==> config.mk <==
export PLATFORM = asap7
export DESIGN_NAME = ring_inject_arbiter
export DESIGN_NICKNAME = d
export VERILOG_FILES = /design/src/rtl/ring_inject_arbiter.sv
export SDC_FILE = /design/constraint.sdc
export NUM_CORES = 1
export LEC_CHECK = 0
export ABC_CLOCK_PERIOD_IN_PS = 691
export BUFFER_PORTS_ARGS = -buffer_cell BUFx2_ASAP7_75t_R
export CORE_MARGIN = 3
export CORE_UTILIZATION = 40
export CORNER = BC
export CTS_CLUSTER_SIZE = 25
export DETAILED_ROUTE_END_ITERATION = 8
export GPL_TIMING_DRIVEN = 0
export PLACE_DENSITY = 0.69
export SYNTH_ARGS = -nofsm -noshare
export SYNTH_HDL_FRONTEND = slang
export SYNTH_SLANG_ARGS = --single-unit
==> constraint.sdc <==
# times in ps, capacitances in fF
create_clock -name clock -period 691 [get_ports clock]
set_input_delay 34.55 -clock clock [delete_from_list [all_inputs] [get_ports clock]]
set_output_delay 34.55 -clock clock [all_outputs]
set_load 2 [all_outputs]
==> src/rtl/ring_inject_arbiter.sv <==
// Ring injection arbiter: round-robin with lock bursts and one grant in flight at a time.
// Optional starvation promotion is compiled in with RING_ARB_STARVATION_EN.
package ring_arb_pkg;
    typedef logic [31:0] ring_packet_t;
endpackage

// state  | meaning
// IDLE   | round-robin among requesters, starting after the last winner
// LOCKED | owner_q keeps the ring while it requests, up to LOCK_LIMIT grants
module ring_inject_arbiter
    import ring_arb_pkg::*;
#(
    parameter int NUM_REQ      = 4,
    parameter int LOCK_LIMIT   = 4,
    parameter int STARVE_LIMIT = 16
) (
    input  logic                       clock,
    input  logic                       reset_n,
    input  logic                       enable,
    input  logic         [NUM_REQ-1:0] req,
    input  logic         [NUM_REQ-1:0] lock,
    input  ring_packet_t [NUM_REQ-1:0] pkt_in,
    output logic         [NUM_REQ-1:0] gnt,
    input  logic                       fifo_full,
    input  logic                       fifo_almost_full,
    output logic                       fifo_wrreq,
    output ring_packet_t               fifo_data,
    output logic         [NUM_REQ-1:0] starve_flag
);

    localparam int IDX_W = $clog2(NUM_REQ);

    typedef enum logic {
        ST_IDLE   = 1'b0,
        ST_LOCKED = 1'b1
    } state_t;

    state_t             state_q, state_d;
    logic [3:0]         lock_cnt_q, lock_cnt_d;
    logic [IDX_W-1:0]   owner_q, owner_d;
    logic [IDX_W-1:0]   rr_last_q, rr_last_d;
    logic [NUM_REQ-1:0] gnt_q, gnt_d;
    logic               fifo_wrreq_q, fifo_wrreq_d;
    ring_packet_t       fifo_data_q, fifo_data_d;

    logic               arb_ok;
    logic               rr_found;
    logic [IDX_W-1:0]   rr_idx;
    logic [IDX_W-1:0]   rr_cand;
    logic               st_found;
    logic [IDX_W-1:0]   st_idx;
    logic               win_valid;
    logic [IDX_W-1:0]   win_idx;
    logic               owner_grant;
    logic [4:0]         lock_next;

    // A grant cycle is a handshake: the next arbitration waits for it to retire.
    assign arb_ok = enable && !fifo_full && !(fifo_wrreq_q && fifo_almost_full)
                    && (gnt_q == '0);

    always_comb begin
        rr_found = 1'b0;
        rr_idx   = '0;
        rr_cand  = '0;
        for (int k = 1; k <= NUM_REQ; k++) begin
            rr_cand = IDX_W'((int'(rr_last_q) + k) % NUM_REQ);
            if (!rr_found && req[rr_cand]) begin
                rr_found = 1'b1;
                rr_idx   = rr_cand;
            end
        end
    end

`ifdef RING_ARB_STARVATION_EN
    logic [NUM_REQ-1:0][7:0] wait_q, wait_d;
    logic [NUM_REQ-1:0]      promoted;

    always_comb begin
        wait_d = wait_q;
        for (int i = 0; i < NUM_REQ; i++) begin
            if (!req[i] || gnt_d[i] || gnt_q[i]) begin
                wait_d[i] = '0;
            end else if (wait_q[i] != 8'hFF) begin
                wait_d[i] = wait_q[i] + 8'd1;
            end
        end
    end

    always_ff @(posedge clock or negedge reset_n) begin
        if (!reset_n) begin
            wait_q <= '0;
        end else begin
            wait_q <= wait_d;
        end
    end

    always_comb begin
        starve_flag = '0;
        st_found    = 1'b0;
        st_idx      = '0;
        for (int i = 0; i < NUM_REQ; i++) begin
            starve_flag[i] = (wait_q[i] >= 8'(STARVE_LIMIT));
        end
        promoted = starve_flag & req;
        // Descending scan so the lowest promoted index is the one left standing.
        for (int i = NUM_REQ - 1; i >= 0; i--) begin
            if (promoted[i]) begin
                st_found = 1'b1;
                st_idx   = IDX_W'(i);
            end
        end
    end
`else
    assign starve_flag = '0;
    assign st_found    = 1'b0;
    assign st_idx      = '0;
`endif

    always_comb begin
        state_d      = state_q;
        lock_cnt_d   = lock_cnt_q;
        owner_d      = owner_q;
        rr_last_d    = rr_last_q;
        gnt_d        = '0;
        fifo_wrreq_d = 1'b0;
        fifo_data_d  = fifo_data_q;
        win_valid    = 1'b0;
        win_idx      = '0;
        owner_grant  = 1'b0;
        lock_next    = {1'b0, lock_cnt_q} + 5'd1;

        if (arb_ok) begin
            if (st_found) begin
                win_valid = 1'b1;
                win_idx   = st_idx;
            end else if (state_q == ST_LOCKED && req[owner_q]) begin
                win_valid   = 1'b1;
                win_idx     = owner_q;
                owner_grant = 1'b1;
            end else if (rr_found) begin
                win_valid = 1'b1;
                win_idx   = rr_idx;
            end

            if (win_valid) begin
                gnt_d[win_idx] = 1'b1;
                fifo_wrreq_d   = 1'b1;
                fifo_data_d    = pkt_in[win_idx];
                rr_last_d      = win_idx;
                if (owner_grant) begin
                    if (!lock[win_idx] || lock_next >= 5'(LOCK_LIMIT)) begin
                        state_d    = ST_IDLE;
                        lock_cnt_d = '0;
                    end else begin
                        lock_cnt_d = lock_next[3:0];
                    end
                end else if (lock[win_idx] && LOCK_LIMIT > 1) begin
                    state_d    = ST_LOCKED;
                    owner_d    = win_idx;
                    lock_cnt_d = 4'd1;
                end else begin
                    // Also covers a promoted requester preempting a lock owner.
                    state_d    = ST_IDLE;
                    lock_cnt_d = '0;
                end
            end else begin
                state_d    = ST_IDLE;
                lock_cnt_d = '0;
            end
        end
    end

    always_ff @(posedge clock or negedge reset_n) begin
        if (!reset_n) begin
            state_q      <= ST_IDLE;
            lock_cnt_q   <= '0;
            owner_q      <= '0;
            rr_last_q    <= IDX_W'(NUM_REQ - 1);
            gnt_q        <= '0;
            fifo_wrreq_q <= 1'b0;
            fifo_data_q  <= '0;
        end else begin
            state_q      <= state_d;
            lock_cnt_q   <= lock_cnt_d;
            owner_q      <= owner_d;
            rr_last_q    <= rr_last_d;
            gnt_q        <= gnt_d;
            fifo_wrreq_q <= fifo_wrreq_d;
            fifo_data_q  <= fifo_data_d;
        end
    end

    assign gnt        = gnt_q;
    assign fifo_wrreq = fifo_wrreq_q;
    assign fifo_data  = fifo_data_q;

endmodule

==> impl_metrics.py, run 1 <==
metrics = {
    "drt": {
        "ant_nets": 0,
        "drc": 0,
        "wl_m3_um": 711,
        "num_vias": 4954,
        "m2Wirelength_um": 632,
        "dr.pass1.iters": 4,
        "routed_wl_mm": 1.87,
        "drtIter0Drc": 112,
        "wl_m4_um": 319,
        "via_per_inst": 6.65,
        "wl_per_cell_um": 2.51,
    },
    "clocking": {
        "cts_hold_buffers": 0,
        "cts_setup_buffers": 0,
        "cts_made_buffers": 5,
        "cts_tree": "done",
        "clock-sinks": 44,
        "clockBufferDepth": 2,
        "cts.clk_slew.worst_paths_ps": 19,
        "clk_latency_ps": 43,
        "clock-root-buffer": "BUFx4",
        "h-tree-depth": 2,
        "cts-resized-gates": 0,
    },
    "worst_hold_path": {
        "min_path_type": "in2async",
    },
    "worst_setup_path": {
        "r2r_slack_ps": 413,
        "path_max_fanout": 10,
        "crit_required_ps": 722,
        "worst-setup-path-type": "reg2reg",
        "arrival_ps": 309,
        "worst_setup_path_end_kind": "flip-flop",
        "start_kind": "flip-flop",
    },
    "global_routing": {
        "groute.usage.overall": 0.0705,
        "grt_max_degree": 45,
        "grt_pass1_vias": 4768,
        "m3_usage": 0.115,
        "grt_util_m2": 0.132,
        "grt_overflow": 0,
        "top_usage_layer": "M2",
        "gr-usage-m4": 0.0597,
        "grt_pass1_wl_mm": 2.78,
    },
    "synthesis": {
        "syn_inst": 431,
        "synth-seq-cells": 44,
        "synth-seq-area-share": 0.305,
        "synth_cell_types": 31,
        "yosysWarnings": 1,
        "synthArstFlopShare": 1.00,
        "syn-mean-instance-area_um2": 0.127,
        "ys.flop_type": "DFFASRHQNx1",
        "synth_area_um2": 54.6,
    },
    "die": {
        "core_area_um2": 132,
        "rows": 42,
        "die-area_um2": 313,
        "die_w_um": 17.7,
        "die_h_um": 17.7,
        "io_pins": 182,
        "start_util": 0.415,
    },
    "sta": {
        "fmax_mhz": 3600,
        "setup_ws_ps": 413,
        "worstMarginPinSlew_ps": 165,
        "fin_crit_sh": 0.402,
        "finalSetupViolCount": 0,
        "slew_violations": 0,
        "timing.hold.ws_ps": 11.4,
        "tns_ps": 0,
        "layout_min_cycle_time_ps": 278,
        "rsz0062_at_grt": "false",
        "relSlewSlack": 0.485,
        "hold_viol": 0,
        "fin_skew_ps": 2.79,
    },
    "power": {
        "leakage_nw": 35.2,
        "power-per-cell-area_nw_per_um2": 14100,
        "finalPower_mw": 1.03,
        "peakVddDrop_uv": 3620,
    },
    "layout": {
        "antenna_cells": 0,
        "nFillCells": 739,
        "fin_nets": 802,
        "instances_no_fill": 745,
        "drive_gt1_frac": 0.416,
        "area_growth_pct": 33.4,
    },
    "placed_design": {
        "placedCellCount": 738,
        "dpl.hpwl_mm": 1.58,
        "routabilityCongestion": 0.535,
        "io_buffers": 177,
        "pre_cts_slack_ps": 420,
    },
    "status": {
        "run_status": "complete, no violations",
    },
    "job": {
        "drv_cap": 0,
    },
}
[placed cells by master (no fill, tap or decap), types with 2 or more instances in the layout]
cell | netlist | layout
AO21x1 | 14 | 14
NOR2x1 | 36 | 36
BUFx3 | 2 | 2
TIELOx1 | 1 | 4
AO221x1 | 2 | 2
AOI22x1 | 3 | 3
AOI211x1 | 34 | 34
AOI21x1 | 67 | 67
TIEHIx1 | 1 | 44
OR3x1 | 5 | 5
AO21x2 | 29 | 29
BUFx12f | 3 | 3
OR2x2 | 3 | 3
OR4x1 | 2 | 2
BUFx4 | 2 | 7
AND2x2 | 10 | 10
BUFx2 | 28 | 205
BUFx4f | 4 | 4
OA21x2 | 4 | 4
BUFx6f | 3 | 3
NAND2x1 | 4 | 4
DFFASRHQNx1 | 44 | 44
BUFx8 | 0 | 2
AND3x1 | 72 | 72
INVx1 | 51 | 51
[area by class of cell]
cell class	instances	area, um2	share of cell area
tie	48	2.10	0.0288
sequential	44	16.7	0.229
clock buffer	7	0.860	0.0118
multi-input combinational	291	31.4	0.432
tap	84	2.45	0.0336
inverter	52	2.29	0.0314
buffer	42	4.11	0.0564
timing repair buffer	177	12.9	0.177
[synth_stat cells (4+ instances only)]
cell / number / area share
BUFx2: 28 / 0.037
OA21x2: 4 / 0.0075
AND3x1: 72 / 0.12
INVx1: 51 / 0.041
BUFx4f: 4 / 0.0085
AO21x2: 29 / 0.054
NOR2x1: 36 / 0.058
AOI211x1: 34 / 0.11
AOI21x1: 67 / 0.14
OR3x1: 5 / 0.0080
AND2x2: 10 / 0.016
AO21x1: 14 / 0.022
DFFASRHQNx1: 44 / 0.31
NAND2x1: 4 / 0.0064
[report_power, final]
part | switching (mW) | internal (mW)
sequential | 0.0355 | 0.158
combinational | 0.427 | 0.347
clock | 0.0308 | 0.0304
total | 0.493 | 0.535
[final timing paths]
kind | end | cells after the start | from
setup / recovery | fifo_data[16] | 10 | owner_q[0]
hold / removal | fifo_data[7] | 1 | reset_n
setup reg to reg | fifo_data[16] | 10 | owner_q[0]
hold reg to reg | owner_q[1] | 1 | owner_q[1]
max in group asynchronous | rr_last_q[0] | 1 | reset_n
min in group clock | fifo_data[17] | 4 | pkt_in[17]
[flip-flops by register name, summed over array words and instances (netlist names)]
signal / flops
fifo_data: 32
fifo_wrreq: 1
lock_cnt_q: 2
owner_q: 2
state_q: 1
gnt: 4
rr_last_q: 2
[worst max-delay path, stage by stage, from the launching register on]
cell and delay [ps]:
DFFASRHQNx1 55, AND2x2 21, AO21x1 22, AO222x2 31, OR3x1 23, BUFx6f 16, NAND2x2 15, BUFx4f 25
AOI211x1 21, AOI21x1 13, AO21x2 17
[per-stage QoR]
step / util / area, um2
after floorplan: - / 56.6
after global placement: 0.547 / 72.0
after detailed placement: 0.547 / 72.0
after CTS: 0.553 / 72.8
after global routing: 0.553 / 72.8
final: 0.553 / 72.8
[routing by layer]
layer | up-vias | part of all wire
M4 | 124 | 0.17
M3 | 337 | 0.38
M1 | 1896 | -
M6 | 0 | 0
M5 | 0 | 0.11
M7 | - | 0
M2 | 2597 | 0.34
[cells by family after synthesis]
group                  synth area share
AOI/OAI and AO/OA                 0.357
buffers and inverters             0.117
DFF                               0.305
other                           0.00160
and+or+nand+nor                   0.219
Note: power is estimated with default switching activity, not from simulation.
==> run 2: changes to the inputs <==
ABC_CLOCK_PERIOD_IN_PS = 290   (was 691)
clock period = 290 ps   (was 691 ps; I/O delays follow)
==> run 2 against run 1 <==
Against the previous run:
- clock-buffer cell count unchanged
- final area is 5.1% higher
- clock skew is 0.057 ps lower
- wire length is 1.9% higher
- fmax fell by 2.0%
- non-clock buffer count rose by 50
- critical path depth increased by 2
- hold slack got worse by 11 ps
==> impl_metrics.py, run 2 (synthesized netlist as in run 1, its figures left out) <==
metrics = {
    "die": {
        "die-area_um2": 313,
        "io_pins": 182,
        "core_area_um2": 132,
        "die_w_um": 17.7,
        "start_util": 0.415,
        "die_h_um": 17.7,
        "rows": 42,
    },
    "drt": {
        "wl_m3_um": 747,
        "wl_m4_um": 328,
        "drtIter0Drc": 110,
        "routed_wl_mm": 1.91,
        "wl_per_cell_um": 2.40,
        "via_per_inst": 6.47,
        "ant_nets": 0,
        "drc": 0,
        "num_vias": 5144,
        "dr.pass1.iters": 4,
        "m2Wirelength_um": 631,
    },
    "sta": {
        "rsz0062_at_grt": "true",
        "finalSetupViolCount": 0,
        "relSlewSlack": 0.479,
        "fin_skew_ps": 2.73,
        "tns_ps": 0,
        "hold_viol": 0,
        "worstMarginPinSlew_ps": 167,
        "slew_violations": 0,
        "fin_crit_sh": 0.978,
        "layout_min_cycle_time_ps": 284,
        "fmax_mhz": 3530,
    },
    "clocking": {
        "clock-sinks": 44,
        "cts_tree": "done",
        "cts.clk_slew.worst_paths_ps": 19,
        "clockBufferDepth": 2,
        "h-tree-depth": 2,
        "cts_made_buffers": 5,
        "clk_latency_ps": 43,
        "clock-root-buffer": "BUFx4",
    },
    "power": {
        "leakage_nw": 37.6,
        "peakVddDrop_uv": 7610,
        "finalPower_mw": 2.57,
        "power-per-cell-area_nw_per_um2": 33500,
    },
    "job": {
        "drv_cap": 0,
    },
    "layout": {
        "fin_nets": 852,
        "antenna_cells": 0,
        "instances_no_fill": 795,
        "layout_common_cells": "252 x BUFx2, 72 x AND3x1, 67 x AOI21x1",
        "drive_gt1_frac": 0.459,
        "design_area_um2": 76.6,
        "multiInputGateArea_um2": 31.5,
        "finish.utilization": 0.582,
        "area.sequential_um2": 16.7,
        "nFillCells": 741,
        "largest_reg_flops": 32,
        "final_common_cell": "BUFx2",
        "area_growth_pct": 40.2,
    },
    "global_routing": {
        "groute.usage.overall": 0.0718,
        "grt_overflow": 0,
        "grt_pass1_wl_mm": 2.84,
        "grt_pass1_vias": 4981,
        "grt_max_degree": 45,
    },
    "placed_design": {
        "routabilityCongestion": 0.535,
        "place_area_um2": 72.0,
        "io_buffers": 177,
        "placedCellCount": 738,
        "dpl.hpwl_mm": 1.58,
    },
    "worst_setup_path": {
        "start_kind": "flip-flop",
        "worst_setup_path_end_kind": "flip-flop",
        "arrival_ps": 314,
        "path_max_fanout": 10,
        "crit_required_ps": 321,
        "worst-setup-path-type": "reg2reg",
    },
    "status": {
        "run_status": "complete, no violations",
    },
    "worst_hold_path": {
        "min_path_type": "in2reg",
    },
}
[run 2: what timing repair did]
| action | CTS | global route |
|---|---|---|
| setup buffers | 0 | 3 |
| hold endpoints to repair | 34 | 0 |
| setup endpoints to repair | 0 | 10 |
| hold buffers | 47 | 0 |
| resized for setup | 0 | 2 |
[run 2: per-layer routing]
metal / vias to the layer above / GRT usage / part of all wire
M7: - / 0 / 0
M6: 0 / 0 / 0
M5: 0 / 0.0470 / 0.10
M4: 122 / 0.0581 / 0.17
M3: 357 / 0.120 / 0.39
M2: 2669 / 0.134 / 0.33
M1: 1996 / - / -
[run 2: cell type report]
| class | instances | share of cell area |
|---|---|---|
| buffer | 42 | 0.0541 |
| tie | 48 | 0.0274 |
| clock buffer | 7 | 0.0112 |
| multi-input combinational | 291 | 0.411 |
| inverter | 52 | 0.0299 |
| sequential | 44 | 0.218 |
| timing repair buffer | 227 | 0.217 |
| tap | 84 | 0.0320 |
[run 2: critical path, stage by stage, from the launching register on]
cell and delay [ps]:
DFFASRHQNx1 53, AND2x2 20, AO21x2 21, AO222x2 30, OR3x1 23, BUFx6f 16
NAND2x2 16, BUFx12f 19, BUFx6f 17, AOI21x1 9, AOI21x1 9, BUFx2 15
AO21x2 14
[run 2: final timing paths]
check                                 from             to  slack, ps  cells after the start
worst max-delay path            owner_q[0]  fifo_data[14]          6                     12
worst max register to register  owner_q[0]  fifo_data[14]          6                     12
min in group asynchronous          reset_n   fifo_data[7]          2                      2
worst min-delay path            pkt_in[44]  fifo_data[12]        0.3                      4
max in group asynchronous          reset_n   rr_last_q[0]        215                      2
worst min register to register  owner_q[1]     owner_q[1]         44                      1
[run 2: through the flow]
stage / worst slack, ps / hold WS (ps)
finish: 6.35 / 0.339
global route: -1.14 / 0.141
CTS: 5.19 / 0.170
detailed placement: 18.6 / 44.5
global placement: 20.2 / 44.0
floorplan: 35.1 / -11.3
[run 2: power breakdown]
part	internal [mW]	switching, mW	leakage [nW]
registers	0.376	0.0837	5.01
logic	0.917	1.04	31.9
clock network	0.0724	0.0733	0.685
==> run 3: changes to the inputs <==
CORE_ASPECT_RATIO = 1.1   (was default)
GPL_TIMING_DRIVEN = default   (was 0)
==> run 3 against run 2 <==
Against the previous run:
- fmax down 1.4%
- clock skew up 0.11 ps
- combinational power down 7%
- non-clock buffer count down 23
- clock-buffer cell count up 1
- final area down 1.6%
- worst setup slack worse by 4.1 ps
- core utilization down 0.88 points
- clock power up 22%
- register-to-register slack worse by 4 ps
- critical path type unchanged
==> impl_metrics.py, run 3 (synthesized netlist as in run 1, its figures left out) <==
metrics = {
    "drt": {
        "drc": 0,
        "dr.pass1.iters": 4,
        "wl_per_cell_um": 2.26,
        "ant_nets": 0,
        "drtIter0Drc": 157,
        "num_vias": 5024,
        "routed_wl_mm": 1.75,
        "via_per_inst": 6.47,
    },
    "sta": {
        "layout_min_cycle_time_ps": 288,
        "rsz0062_at_grt": "true",
        "worstMarginPinSlew_ps": 158,
        "fin_crit_sh": 0.992,
        "finalSetupViolCount": 0,
        "timing.hold.ws_ps": 0.0929,
        "setup_ws_ps": 2.25,
        "hold_viol": 0,
        "fmax_mhz": 3480,
        "slew_violations": 0,
        "relSlewSlack": 0.506,
        "fin_skew_ps": 2.85,
    },
    "power": {
        "power-per-cell-area_nw_per_um2": 32700,
        "intPower_mw": 1.32,
        "peakVddDrop_uv": 14500,
        "power_frac_seq": 0.186,
        "p_comb_frac": 0.742,
        "switching_share": 0.467,
        "leakage_nw": 36.7,
        "clkPwrFrac": 0.072,
        "p_switching_mw": 1.15,
    },
    "layout": {
        "fin_nets": 829,
        "final_common_cell": "BUFx2",
        "drive_gt1_frac": 0.441,
        "largest_reg_flops": 32,
        "layout_common_cells": "227 x BUFx2, 72 x AND3x1, 67 x AOI21x1",
        "antenna_cells": 0,
        "area.sequential_um2": 16.7,
        "finish.utilization": 0.573,
        "area_growth_pct": 37.9,
        "multiInputGateArea_um2": 31.5,
        "nFillCells": 733,
    },
    "status": {
        "run_status": "complete, no violations",
    },
    "worst_setup_path": {
        "timing.rr.start": "owner_q[0]",
        "arrival_ps": 318,
        "crit_start": "owner_q[0]",
        "crit_required_ps": 320,
        "worst_setup_path_end_kind": "flip-flop",
        "crit_chain": "AND2x2, AO21x1, AO222x2, OR3x2, NAND2x2, BUFx12f, AOI211x1, AOI21x1, BUFx2, AO21x2",
        "worst-setup-path-type": "reg2reg",
        "start_kind": "flip-flop",
        "path_max_fanout": 36,
        "slowest_stage": "DFFASRHQNx1",
        "reg2reg_depth": 10,
        "slowest_delay_ps": 52,
    },
    "clocking": {
        "cts_made_buffers": 5,
        "cts.clk_slew.worst_paths_ps": 21,
        "cts_tree": "done",
        "h-tree-depth": 2,
        "clockBufferDepth": 2,
        "clock-root-buffer": "BUFx4",
        "clk_latency_ps": 43,
        "clock-sinks": 44,
    },
    "placed_design": {
        "io_buffers": 177,
        "routabilityCongestion": 0.539,
        "dpl.hpwl_mm": 1.43,
        "pre_cts_slack_ps": 14.8,
    },
    "global_routing": {
        "grt_max_degree": 48,
        "grt_overflow": 0,
        "groute.usage.overall": 0.0648,
        "grt_pass1_vias": 4801,
        "grt_pass1_wl_mm": 2.63,
    },
    "worst_hold_path": {
        "hold_start": "pkt_in[54]",
        "min_path_type": "in2reg",
        "whs_path_depth": 4,
    },
    "die": {
        "rows": 44,
        "core_area_um2": 132,
        "io_pins": 182,
        "die_h_um": 18.3,
        "start_util": 0.415,
        "die-area_um2": 313,
        "die_w_um": 17.1,
    },
    "job": {
        "drv_cap": 0,
    },
}
-- run 3: cell count changes in the layout (fill, tap and decap cells not counted), sizes merged --
cell  previous run  this run
BUF            276       254
-- run 3: per-stage QoR --
step	total power [mW]	instance area [um2]	setup TNS [ps]	std cells
floorplan	1.99	56.6	0	477
global placement	2.16	69.9	0	716
detailed placement	2.18	69.9	0	716
CTS	2.43	74.4	0	770
global route	2.58	75.3	-1.51	777
finish	2.47	75.3	0	777
-- run 3: final timing paths --
path,endpoint,slack (ps)
max,fifo_data[3],2
max in group asynchronous,rr_last_q[1],219
min reg2reg,owner_q[1],44
min in group asynchronous,fifo_data[12],5
min,fifo_data[22],0.09
max reg2reg,fifo_data[3],2
-- run 3: layout make-up --
type                    count  share of cell area
clock buffers               8              0.0153
tie cells                  48              0.0279
repair buffers            246               0.253
flip-flops and latches     44               0.221
multi-input cells         291               0.418
inverters                  52              0.0304
well taps                  88              0.0341
-- run 3: metal layers --
layer | vias to the layer above | wire length [um] | track usage
M3 | 342 | 692 | 0.106
M5 | 0 | 200 | 0.0431
M7 | - | 0 | 0
M1 | 1951 | - | -
M4 | 109 | 289 | 0.0498
M2 | 2622 | 572 | 0.124
M6 | 0 | 0 | 0
-- run 3: repair_timing --
action                                 CTS  global route
setup buffers                            0             3
endpoints found under the hold margin   32             4
setup endpoints to repair                0            16
resized for setup                        0             5
hold buffers                            46             4
-- run 3: power by group through the flow --
stage	combinational, mW	clock (mW)	sequential [mW]
after floorplan	1.54	0	0.457
after global placement	1.70	0	0.464
after detailed placement	1.71	0	0.467
after CTS	1.79	0.181	0.461
after global routing	1.92	0.187	0.466
final	1.83	0.178	0.459
-- run 3: worst max-delay path, delay by kind of cell, from the launching register on --
kind	cells	cell delay [ps]
AOI/OAI and AO/OA	5	103
buffers and inverters	2	35
DFF	1	52
and+or+nand+nor	3	64
